## src/rtl/icache_pkg.sv

```systemverilog
// Shared instruction-cache definitions: refill FSM states and line/address geometry.
package icache_pkg;

  typedef enum logic [1:0] {
    IDLE  = 2'd0,
    REQ   = 2'd1,
    FILL  = 2'd2,
    WRITE = 2'd3
  } refill_state_t;

  localparam int BLOCK_WIDTH    = 512;
  localparam int MEM_DATA_WIDTH = 64;
  localparam int BYTE_OFFSET_W  = 2;
  localparam int WORD_OFFSET_W  = 4;
  localparam int INDEX_W        = 8;
  localparam int WORD_COUNT     = 1 << WORD_OFFSET_W;
  localparam int BLOCK_COUNT    = 1 << INDEX_W;
  localparam int BLOCK_OFFSET_W = BYTE_OFFSET_W + WORD_OFFSET_W;

endpackage

```

## src/rtl/icache_refill_ctrl_line_assembler.sv

```systemverilog
// Refill beat counter plus line buffer; beat k lands in bits [k*BEAT_WIDTH +: BEAT_WIDTH].
module icache_refill_ctrl_line_assembler #(
  parameter  int BLOCK_WIDTH = 512,
  parameter  int BEAT_WIDTH  = 64,
  localparam int BEAT_COUNT  = BLOCK_WIDTH / BEAT_WIDTH,
  localparam int IDX_W       = (BEAT_COUNT > 1) ? $clog2(BEAT_COUNT) : 1
) (
  input  logic                   clk,
  input  logic                   arstn,
  input  logic                   i_beat_valid,
  input  logic [BEAT_WIDTH-1:0]  i_beat_data,
  output logic [IDX_W-1:0]       o_beat_idx,
  output logic [BLOCK_WIDTH-1:0] o_line,
  output logic                   o_done
);

  localparam logic [IDX_W-1:0] LAST_IDX = IDX_W'(BEAT_COUNT - 1);

  logic [IDX_W-1:0]       r_beat_idx;
  logic [BLOCK_WIDTH-1:0] r_line;

  always_ff @(posedge clk or negedge arstn) begin
    if (!arstn) begin
      r_beat_idx <= '0;
    end else if (i_beat_valid) begin
      r_beat_idx <= (r_beat_idx == LAST_IDX) ? '0 : r_beat_idx + 1'b1;
    end
  end

  // Data path only: the buffer keeps its contents across reset.
  always_ff @(posedge clk) begin
    if (i_beat_valid) begin
      r_line[int'(r_beat_idx) * BEAT_WIDTH +: BEAT_WIDTH] <= i_beat_data;
    end
  end

  assign o_beat_idx = r_beat_idx;
  assign o_line     = r_line;
  assign o_done     = i_beat_valid & (r_beat_idx == LAST_IDX);

endmodule

```

## src/rtl/icache_refill_ctrl.sv

```systemverilog
// Instruction-cache refill controller: stalls fetch on a miss, reads one block, writes the line.
// Optional perf counters o_miss_count / o_refill_cycles are built when ICACHE_REFILL_PERF_EN is defined.
//   state | meaning
//   IDLE  | cache address follows fetch; a valid miss latches the address
//   REQ   | block-aligned read request held until accepted
//   FILL  | collecting beats into the line buffer
//   WRITE | one-cycle cache line write of the assembled block
module icache_refill_ctrl #(
  parameter int ADDR_WIDTH     = 64,
  parameter int BLOCK_WIDTH    = 512,
  parameter int MEM_DATA_WIDTH = 64
) (
  input  logic                      clk,
  input  logic                      arstn,
  input  logic                      i_fetch_valid,
  input  logic [ADDR_WIDTH-1:0]     i_fetch_addr,
  input  logic                      i_cache_hit,
  output logic                      o_stall,
  output logic [ADDR_WIDTH-1:0]     o_cache_addr,
  output logic                      o_cache_we,
  output logic [BLOCK_WIDTH-1:0]    o_cache_block,
  output logic                      o_mem_req_valid,
  input  logic                      i_mem_req_ready,
  output logic [ADDR_WIDTH-1:0]     o_mem_addr,
  input  logic                      i_mem_rvalid,
  input  logic [MEM_DATA_WIDTH-1:0] i_mem_rdata,
`ifdef ICACHE_REFILL_PERF_EN
  output logic [31:0]               o_miss_count,
  output logic [31:0]               o_refill_cycles,
`endif
  input  logic                      i_mem_rlast
);

  import icache_pkg::*;

  localparam int BEAT_COUNT = BLOCK_WIDTH / MEM_DATA_WIDTH;
  localparam int OFFSET_W   = $clog2(BLOCK_WIDTH / 8);
  localparam int IDX_W      = (BEAT_COUNT > 1) ? $clog2(BEAT_COUNT) : 1;
  localparam logic [IDX_W-1:0] LAST_IDX = IDX_W'(BEAT_COUNT - 1);

  refill_state_t         r_state;
  logic [ADDR_WIDTH-1:0] r_miss_addr;
  logic [ADDR_WIDTH-1:0] r_mem_addr;
  logic                  r_mem_req_valid;
  logic                  r_cache_we;

  logic                  w_miss;
  logic                  w_beat_valid;
  logic                  w_line_done;
  logic [IDX_W-1:0]      w_beat_idx;
  logic [BLOCK_WIDTH-1:0] w_line;

  assign w_miss       = i_fetch_valid & ~i_cache_hit;
  assign w_beat_valid = (r_state == FILL) & i_mem_rvalid;

  icache_refill_ctrl_line_assembler #(
    .BLOCK_WIDTH (BLOCK_WIDTH),
    .BEAT_WIDTH  (MEM_DATA_WIDTH)
  ) u_line_assembler (
    .clk          (clk),
    .arstn        (arstn),
    .i_beat_valid (w_beat_valid),
    .i_beat_data  (i_mem_rdata),
    .o_beat_idx   (w_beat_idx),
    .o_line       (w_line),
    .o_done       (w_line_done)
  );

  always_ff @(posedge clk or negedge arstn) begin
    if (!arstn) begin
      r_state         <= IDLE;
      r_miss_addr     <= '0;
      r_mem_addr      <= '0;
      r_mem_req_valid <= 1'b0;
      r_cache_we      <= 1'b0;
    end else begin
      r_cache_we <= 1'b0;
      case (r_state)
        IDLE: begin
          if (w_miss) begin
            r_miss_addr     <= i_fetch_addr;
            r_mem_addr      <= {i_fetch_addr[ADDR_WIDTH-1:OFFSET_W], {OFFSET_W{1'b0}}};
            r_mem_req_valid <= 1'b1;
            r_state         <= REQ;
          end
        end
        REQ: begin
          if (i_mem_req_ready) begin
            r_mem_req_valid <= 1'b0;
            r_mem_addr      <= '0;
            r_state         <= FILL;
          end
        end
        FILL: begin
          if (w_line_done) begin
            r_cache_we <= 1'b1;
            r_state    <= WRITE;
          end
        end
        WRITE: begin
          r_state <= IDLE;
        end
        default: begin
          r_state <= IDLE;
        end
      endcase
    end
  end

  // In IDLE the stall is a same-cycle lookup result so the PC holds on the miss cycle itself.
  assign o_stall         = (r_state == IDLE) ? w_miss : 1'b1;
  assign o_cache_addr    = (r_state == IDLE) ? i_fetch_addr : r_miss_addr;
  assign o_cache_we      = r_cache_we;
  assign o_cache_block   = w_line;
  assign o_mem_req_valid = r_mem_req_valid;
  assign o_mem_addr      = r_mem_addr;

`ifdef ICACHE_REFILL_PERF_EN
  logic [31:0] r_miss_count;
  logic [31:0] r_refill_cycles;

  always_ff @(posedge clk or negedge arstn) begin
    if (!arstn) begin
      r_miss_count    <= '0;
      r_refill_cycles <= '0;
    end else begin
      if ((r_state == IDLE) && w_miss) begin
        r_miss_count <= r_miss_count + 32'd1;
      end
      if (r_state != IDLE) begin
        r_refill_cycles <= r_refill_cycles + 32'd1;
      end
    end
  end

  assign o_miss_count    = r_miss_count;
  assign o_refill_cycles = r_refill_cycles;
`endif

  // The beat counter decides placement; rlast is only cross-checked against it.
  a_rlast_on_last_beat: assert property (@(posedge clk) disable iff (!arstn)
    ((r_state == FILL) && i_mem_rvalid) |-> (i_mem_rlast == (w_beat_idx == LAST_IDX)));

  a_no_stray_beats: assert property (@(posedge clk) disable iff (!arstn)
    !(i_mem_rvalid && ((r_state == IDLE) || (r_state == REQ))));

endmodule

```

## config.mk

```make
export PLATFORM = asap7
export DESIGN_NAME = icache_refill_ctrl
export DESIGN_NICKNAME = d
export VERILOG_FILES = /design/src/rtl/icache_pkg.sv /design/src/rtl/icache_refill_ctrl_line_assembler.sv /design/src/rtl/icache_refill_ctrl.sv
export SDC_FILE = /design/constraint.sdc
export NUM_CORES = 1
export LEC_CHECK = 0
export BUFFER_PORTS_ARGS = -buffer_cell BUFx4_ASAP7_75t_R
export CORE_ASPECT_RATIO = 1.25
export CORE_MARGIN = 2
export CORE_UTILIZATION = 40
export CORNER = WC
export DETAILED_ROUTE_END_ITERATION = 10
export PLACE_DENSITY = 0.73
export SLEW_MARGIN = 5
export SYNTH_ARGS = -nofsm -noshare
export SYNTH_HDL_FRONTEND = slang
export SYNTH_HIERARCHICAL = 1
export SYNTH_MINIMUM_KEEP_SIZE = 0
export SYNTH_SLANG_ARGS = --single-unit
```

## constraint.sdc

```tcl
# times in ps, capacitances in fF
create_clock -name clk -period 530 [get_ports clk]
set_input_delay 26.5 -clock clk [delete_from_list [all_inputs] [get_ports clk]]
set_output_delay 26.5 -clock clk [all_outputs]
set_load 1 [all_outputs]
```

==> results of run 1 <==
[layout make-up]
class,count,area [µm²]
inverters,647,28.53
well taps,321,9.360
clock inverters,7,1.050
tie cells,135,5.905
multi-input cells,1369,137.4
flip-flops and latches,641,198.2
clock buffers,55,13.68
fillers,4465,452.9
repair buffers,1236,116.0
[per-stage QoR]
step	util, %	setup slack, ps	std cells	hold WS [ps]	area (µm²)
final	52.97	10.02	4411	10.03	510.1
after global routing	52.97	-2.898	4411	0.7517	510.1
after CTS	52.86	1.419	4403	0.07060	509.1
after detailed placement	48.37	15.01	3958	68.09	465.8
after global placement	48.37	14.13	3958	67.31	465.8
after floorplan	-	3.585	3081	-1.748	395.7
[final timing paths]
| path | start | end | cells after the start |
|---|---|---|---|
| setup reg to reg | r_state[1]$_DFFE_PN0P_ | u_line_assembler/o_line[305]$_DFFE_PP_ | 7 |
| hold reg to reg | u_line_assembler/o_line[490]$_DFFE_PP_ | u_line_assembler/o_line[490]$_DFFE_PP_ | 1 |
| hold / removal | i_mem_rdata[13] | u_line_assembler/o_line[13]$_DFFE_PP_ | 4 |
| max in group asynchronous | arstn | r_miss_addr[41]$_DFFE_PN0P_ | 6 |
| setup / recovery | r_state[1]$_DFFE_PN0P_ | u_line_assembler/o_line[305]$_DFFE_PP_ | 7 |
| min in group asynchronous | arstn | r_miss_addr[38]$_DFFE_PN0P_ | 6 |
[registers in the layout (all words and copies together) (netlist names)]
name,flops
r_state,2
o_mem_req_valid,1
u_line_assembler/o_line,512
o_cache_we,1
u_line_assembler/o_beat_idx,3
r_miss_addr,64
o_mem_addr,58
[cells by family (layout without fill, tap and decap cells)]
group,after synthesis,after routing,synth area share (%)
AND/OR/NAND/NOR,663,663,17.09
other,3,135,0.03366
AO/OA/AOI/OAI,704,704,18.02
flip-flops,641,641,50.85
buffers and inverters,936,1945,13.93
XOR/XNOR,2,2,0.08229
[critical path, stage by stage (launching register included)]
cell and delay (ps):
DFFASRHQNx1 111, INVx1 43, AND3x4 56, BUFx2 42, NAND2x1 19, OR3x1 50
BUFx6f 52, AO21x1 63
[layout by cell type (no fill, tap or decap), drive strengths merged]
| cell type | count |
|---|---|
| TIEHI | 129 |
| NAND2 | 5 |
| AND3 | 130 |
| DFFASRHQN | 129 |
| BUF | 1291 |
| XNOR2 | 2 |
| AO32 | 2 |
| AND2 | 4 |
| AND4 | 322 |
| AND5 | 128 |
| CKINVDC | 1 |
| OAI21 | 1 |
| OR4 | 4 |
| TIELO | 6 |
| NOR2 | 66 |
| DFFHQN | 512 |
| OA21 | 2 |
| AO21 | 639 |
| AOI21 | 2 |
| AO31 | 58 |
| OR3 | 4 |
| INV | 653 |
[power breakdown]
group / internal [mW] / switching [mW]
logic: 1.41 / 1.38
clock network: 0.427 / 0.403
registers: 2.02 / 0.172
[routing by layer]
| layer | wire, µm | vias to the layer above | GRT usage, % | share of wire (%) |
|---|---|---|---|---|
| M1 | - | 11965 | - | - |
| M2 | 4727 | 17981 | 28.01 | 33 |
| M3 | 6336 | 3263 | 24.71 | 45 |
| M4 | 2480 | 461 | 7.932 | 18 |
| M5 | 605 | 16 | 3.186 | 4.3 |
| M6 | 6 | 2 | 0 | 0.042 |
| M7 | 8 | - | 0.07107 | 0.056 |
[timing repair]
action,CTS,global route
setup buffers,2,3
endpoints found under the setup margin,65,349
hold endpoints to repair,693,4
cloned,2,1
pin swaps,0,12
hold buffers,379,4
==> impl_metrics.ini, run 1 <==
[synthesis]
synth_area_leaders = DFFHQNx1 38%, AO21x1 14%, DFFASRHQNx1 13%
synth_seq_cells = 641
syn_area_um2 = 389.8
yosysMostFrequentCell = INVx1
synth_top_area_share_pct = 38.30
synth_seq_area_share_pct = 50.85
synth_common_cells = 644 x INVx1, 638 x AO21x1, 512 x DFFHQNx1, 322 x AND4x1, 198 x BUFx2
ys_types = 30
synth_cells = 2949
synth_ff_type = DFFHQNx1
synth_area_leader_cell = DFFHQNx1
async_flop_share_pct = 20.12
postSynthAreaPerCell_um2 = 0.1322
yosysWarnings = 33

[die]
rows = 128
io_pins = 778
die_w_um = 31.92
core_area_um2 = 963.0
die-height_um = 38.90
die_area_mm2 = 0.001242
start_util_pct = 40.48

[clock_tree]
clock-sinks = 641
clock_path_buffers = 3
clk_latency_ps = 136
cts_made_buffers = 36
clk_pin_slew_worst_paths_ps = 24
cts_tree = built
htree_levels = 2
cts-root-buf = BUFx8

[global_routing]
grt_pass1_wl_mm = 19.76
grt_max_degree = 76
grt_pass1_vias = 28706
grt_remaining_overflow = 0
track_usage_pct = 12.99

[route]
drt_first_pass_iters = 4
routed_wl_mm = 14.17
drt-initial-drc-count = 1154
antenna_left = 0
vias = 33688
route.detailed.drc = 0
post_drt_wl_per_cell_um = 3.211
via_per_inst = 7.637

[placed_design]
gp_congestion = 0.6096
dpl.hpwl_mm = 9.319
io_buffers = 770

[sta]
finClkSkew_ps = 12.98
relSlewSlack_pct = 23.27
finalCritPeriodShare_pct = 98.11
rsz0062_at_grt = true
setup_viol = 0
max_freq_mhz = 1923
maxSlewViolCount = 0
finalCriticalPeriod_ps = 520.0
worst_pin_slew_ps = 245.5
hold_viol_final = 0
fin_setup_tns_ps = 0

[hold_path]
hp-class = primary input to flip-flop

[power_and_ir_drop]
powerDensity_mw_per_mm2 = 11410
ir_drop_uv = 4146
p_leak_nw = 6413
p_total_mw = 5.819

[final_layout]
fin_nets = 4201
drive_above_1_share_pct = 33.57
syn_to_final_growth_pct = 30.85
antenna_cells = 0

[worst_setup_path]
start_kind = flip-flop
critPathArrivalTime_ps = 641
worstSetupPathType = flip-flop to flip-flop
rrSetupSlack_ps = 10
crit_required_ps = 651
crit_path_end_kind = flip-flop
cp_max_fo = 64

[run_status]
status = finished, final reports clean

[run]
cap_violations = 0
No activity file was read; power rests on OpenSTA's default activity.
==> run 2, diff against run 1 <==
Settings changed: PLACE_DENSITY 0.73 to 0.63.
==> run 2 against run 1 <==
Non-clock buffer count increased by 8. Setup slack got worse by 6.1 ps. Register-to-register slack got worse by 6 ps. Cell count increased by 0.34%. Sequential power is essentially flat. Sequential share of layout area is 0.22 points lower. Fmax shrank 1.2%.
==> impl_metrics.ini, run 2 (synthesis gave the netlist of run 1 again) <==
[sta]
hold_viol_final = 0
finalCritPeriodShare_pct = 99.26
holdWs_ps = 11.16
relSlewSlack_pct = 14.90
maxSlewViolCount = 0
finClkSkew_ps = 16.16
fin_setup_tns_ps = 0
finalCriticalPeriod_ps = 526.1
worst_pin_slew_ps = 272.3
max_freq_mhz = 1901
setup_ws_ps = 3.899
setup_viol = 0

[final_layout]
final_common_cell = BUFx4
fin_nets = 4211
final_cells = 4426
antenna_cells = 0
multiInputGateArea_um2 = 137.2
largest_reg_flops = 512
seq_area_um2 = 198.2
fillers = 4918
syn_to_final_growth_pct = 31.61
final_cell_mix = 771 x BUFx4, 642 x INVx1, 638 x AO21x1, 512 x DFFHQNx1, 405 x BUFx2
drive_above_1_share_pct = 33.81

[die]
rows = 128
start_util_pct = 40.48
die_w_um = 31.92
core_area_um2 = 963.0
die_area_mm2 = 0.001242
die-height_um = 38.90
io_pins = 778

[clock_tree]
cts-root-buf = BUFx8
clk_pin_slew_worst_paths_ps = 24
cts_made_buffers = 38
clock_path_buffers = 3
clk_latency_ps = 139
clock-sinks = 641
cts_tree = built
htree_levels = 2

[placed_design]
gp_congestion = 0.6063
io_buffers = 770
dpl.hpwl_mm = 9.426
dpl.cell_count = 3966
dp_slack_ps = 25.84

[worst_setup_path]
critPathArrivalTime_ps = 635
crit_path_end_kind = flip-flop
crit_required_ps = 639
start_kind = flip-flop
worstSetupPathType = flip-flop to flip-flop
worst_path_most_repeated_cell = BUFx6f
max_stage_delay_ps = 113
cp_max_fo = 49
critPathSlowestCell = DFFASRHQNx1
path_cells = INVx1, AND3x2, BUFx6f, BUFx6f, AND5x1, AO21x1

[power_and_ir_drop]
p_total_mw = 5.893
powerDensity_mw_per_mm2 = 11490
p_leak_nw = 6476
ir_drop_uv = 3975

[global_routing]
grt.m2_usage_pct = 27.62
grt_pass1_wl_mm = 19.46
use_m3_pct = 24.18
grt_busiest_layer = M2
use_m4_pct = 8.372
grt_max_degree = 87
grt_remaining_overflow = 0
grt_pass1_vias = 28285
track_usage_pct = 12.78

[run_status]
status = finished, final reports clean

[route]
wl_m3_mm = 6.209
drt_first_pass_iters = 4
routed_wl_mm = 13.94
via_per_inst = 7.391
route.detailed.drc = 0
post_drt_wl_per_cell_um = 3.150
drt-initial-drc-count = 938
wl_m2_mm = 4.932
vias = 32713
wl_m4_mm = 2.281
antenna_left = 0

[run]
cap_violations = 0

[hold_path]
hp-class = primary input to flip-flop
## run 2: changes by cell type in the layout (fill, tap and decap cells not counted), sizes merged
cell | before | now
CKINVDC | 1 | 3
INV | 653 | 654
BUF | 1291 | 1303
## run 2: critical path: cells and delay by family, from the launching register on
| kind | cells | cell delay (ps) |
|---|---|---|
| and+or+nand+nor | 2 | 147 |
| AOI/OAI and AO/OA | 1 | 27 |
| buffers and inverters | 3 | 175 |
| DFF | 1 | 113 |
## run 2: power by group
group / leakage [nW] / switching [mW] / internal, mW
Clock: 345 / 0.413 / 0.483
Sequential: 1770 / 0.168 / 2.02
Combinational: 4360 / 1.38 / 1.42
## run 2: area by class of cell
| class | count | area share [%] |
|---|---|---|
| Multi-Input combinational cell | 1369 | 26.75 |
| Tie cell | 135 | 1.151 |
| Sequential cell | 641 | 38.63 |
| Tap cell | 321 | 1.825 |
| Clock buffer | 59 | 3.001 |
| Timing Repair Buffer | 1244 | 22.77 |
| Clock inverter | 10 | 0.3069 |
| Inverter | 647 | 5.562 |
## run 2: repair_timing
| item | in CTS | in global routing |
|---|---|---|
| gates cloned | 3 | 2 |
| endpoints found under the setup margin | 65 | 209 |
| endpoints found under the hold margin | 687 | 3 |
| hold buffers | 375 | 3 |
| setup buffers | 2 | 6 |
| pin swaps | 0 | 1 |
## run 2: per-stage QoR
stage	area, µm²	util [%]
2_1_floorplan	395.7	-
3_3_place_gp	466.5	48.45
3_5_place_dp	466.5	48.45
4_1_cts	511.8	53.14
5_1_grt	513.0	53.27
6_report	513.0	53.27
## run 2: path summary, 6_finish.rpt
path / start / endpoint / slack, ps / cells after the start
worst max-delay path: r_state[1]$_DFFE_PN0P_ / u_line_assembler/o_line[392]$_DFFE_PP_ / 4 / 6
worst min-delay path: i_mem_rdata[46] / u_line_assembler/o_line[46]$_DFFE_PP_ / 11 / 4
worst max register to register: r_state[1]$_DFFE_PN0P_ / u_line_assembler/o_line[392]$_DFFE_PP_ / 4 / 6
worst min register to register: u_line_assembler/o_line[490]$_DFFE_PP_ / u_line_assembler/o_line[490]$_DFFE_PP_ / 79 / 1
max in group asynchronous: arstn / r_miss_addr[46]$_DFFE_PN0P_ / 441 / 6
min in group asynchronous: arstn / r_miss_addr[18]$_DFFE_PN0P_ / 12 / 5
## run 2: metal layers
metal / share of wire (%) / vias to the layer above
M3: 45 / 2590
M6: 0 / 2
M7: 0.022 / -
M5: 3.7 / 8
M4: 16 / 402
M1: - / 11990
M2: 35 / 17721
==> run 3, diff against run 2 <==
Settings changed: ABC_AREA from default to 1, CORE_UTILIZATION 40 to 30, PLACE_DENSITY 0.63 to 0.48.
Clock period 530 ps to 580 ps, I/O delays scaled along.
==> run 3 against run 2 <==
Core utilization decreased by 14 points. Register-to-register slack improved by 22 ps. Power decreased by 3.0%. Count of clock-buffer cells in the layout increased by 6. Combinational power increased by 5%.
==> impl_metrics.ini, run 3 <==
[final_layout]
syn_to_final_growth_pct = 31.06
fillers = 7234
final_cell_mix = 900 x OAI21x1, 773 x BUFx4, 713 x INVx1, 512 x DFFHQNx1, 403 x BUFx2
largest_reg_flops = 512
seq_area_um2 = 198.2
final_common_cell = OAI21x1
antenna_cells = 0
fin_util_pct = 39.66
finalInstanceArea_um2 = 565.5
multiInputGateArea_um2 = 183.5
drive_above_1_share_pct = 30.11
fin_nets = 4546

[synthesis]
postSynthAreaPerCell_um2 = 0.1340
synth_common_cells = 900 x OAI21x1, 712 x INVx1, 512 x DFFHQNx1, 379 x NAND2x1, 193 x NAND3x1
synth_cells = 3221
synth_area_leaders = DFFHQNx1 35%, OAI21x1 24%, DFFASRHQNx1 11%
synth_seq_area_share_pct = 45.93
synth_ff_type = DFFHQNx1
async_flop_share_pct = 20.12
ys_types = 24
yosysMostFrequentCell = OAI21x1
syn_area_um2 = 431.5
synth_top_area_share_pct = 34.60
synth_area_leader_cell = DFFHQNx1
synth_seq_cells = 641
yosysWarnings = 33

[worst_setup_path]
critPathArrivalTime_ps = 526
start_kind = flip-flop
cp_max_fo = 27
worstSetupPathType = flip-flop to output pin
crit_path_end_kind = output pin
crit_required_ps = 551

[sta]
finClkSkew_ps = 13.66
maxSlewViolCount = 0
hold_viol_final = 0
finalCritPeriodShare_pct = 95.64
relSlewSlack_pct = 7.746
max_freq_mhz = 1803
worst_pin_slew_ps = 295.2
setup_viol = 0
finalCriticalPeriod_ps = 554.7

[clock_tree]
clk_pin_slew_worst_paths_ps = 25
clock_path_buffers = 3
cts_tree = built
cts_made_buffers = 40
htree_levels = 2
cts-root-buf = BUFx8
clock-sinks = 641
clk_latency_ps = 142

[global_routing]
grt_pass1_vias = 28868
grt_max_degree = 65
grt_remaining_overflow = 0
grt_pass1_wl_mm = 21.59
track_usage_pct = 10.36

[placed_design]
place_area_um2 = 520.0
io_buffers = 770
dpl.hpwl_mm = 11.67
gp_congestion = 0.5847

[power_and_ir_drop]
p_leak_nw = 7043
ir_drop_uv = 3637
powerDensity_mw_per_mm2 = 10110
p_total_mw = 5.718

[die]
die_area_mm2 = 0.001760
io_pins = 778
start_util_pct = 30.26
rows = 156
die_w_um = 37.92
die-height_um = 46.40
core_area_mm2 = 0.001426

[route]
routed_wl_mm = 15.79
post_drt_wl_per_cell_um = 3.268
wl_m4_mm = 2.312
vias = 32708
wl_m2_mm = 6.303
route.detailed.drc = 0
wl_m3_mm = 6.671
antenna_left = 0
drt_first_pass_iters = 4
drt-initial-drc-count = 396
via_per_inst = 6.770

[run]
cap_violations = 0

[run_status]
status = finished, final reports clean

[hold_path]
hp-class = primary input to flip-flop
## run 3: worst paths after layout
| kind | from | to | slack [ps] | cells after the start |
|---|---|---|---|---|
| min | i_mem_rdata[42] | u_line_assembler/o_line[170]$_DFFE_PP_ | 12 | 4 |
| max | r_state[0]$_DFFE_PN0P_ | o_cache_addr[63] | 25 | 6 |
| min reg2reg | o_mem_addr[42]$_DFFE_PN0P_ | o_mem_addr[42]$_DFFE_PN0P_ | 82 | 1 |
| min in group asynchronous | arstn | r_miss_addr[41]$_DFFE_PN0P_ | 44 | 6 |
| max reg2reg | r_state[1]$_DFFE_PN0P_ | r_miss_addr[1]$_DFFE_PN0P_ | 25 | 8 |
| max in group asynchronous | arstn | r_miss_addr[29]$_DFFE_PN0P_ | 460 | 6 |
## run 3: what timing repair did
action                                  CTS  global route
pin swaps                                 0             1
setup buffers                             2             5
endpoints found under the hold margin   694             2
endpoints found under the setup margin   56           217
hold buffers                            361             2
cloned                                    2             6
## run 3: area by class of cell
type                       count  share of cell area, %
inverter                     716                  5.553
clock inverter                 6                 0.1212
tie                          135                  1.044
clock buffer                  65                  2.707
timing repair buffer        1250                  21.07
sequential                   641                  35.05
multi-input combinational   1627                  32.44
tap                          391                  2.016
## run 3: power breakdown
part / internal (mW) / leakage [nW] / switching (mW) / total (mW)
clock: 0.429 / 334 / 0.385 / 0.815
combinational: 1.28 / 4990 / 1.65 / 2.93
sequential: 1.83 / 1720 / 0.143 / 1.97
total: 3.53 / 7040 / 2.18 / 5.72
## run 3: cell families after synthesis
group	share of synthesized area (%)
buffers and inverters	11.57
and+or+nand+nor	16.76
DFF	45.93
xor gates and xnor gates	0.03717
other	0.03041
AOI/OAI and AO/OA	25.68
## run 3: critical path, stage by stage (launching register included)
cell and delay, ps:
DFFASRHQNx1 106, BUFx12 58, NAND2x1 25, BUFx10 43, BUFx12f 48, AO21x1 29
BUFx4 37
## run 3: per-stage QoR
stage,std cells,TNS [ps],worst slack (ps),hold WS (ps)
2_1_floorplan,3353,0,59.63,0.7522
4_1_cts,4818,0,6.958,0.08403
5_1_grt,4831,-2.578,-1.394,0.9687
3_5_place_dp,4382,0,50.48,69.84
3_3_place_gp,4382,0,52.29,69.39
6_report,4831,0,25.30,11.61
## run 3: layer usage
layer	GRT usage [%]	vias up
M6	0	0
M3	18.56	1870
M4	6.921	363
M1	-	12204
M7	0	-
M2	23.71	18265
M5	1.987	6
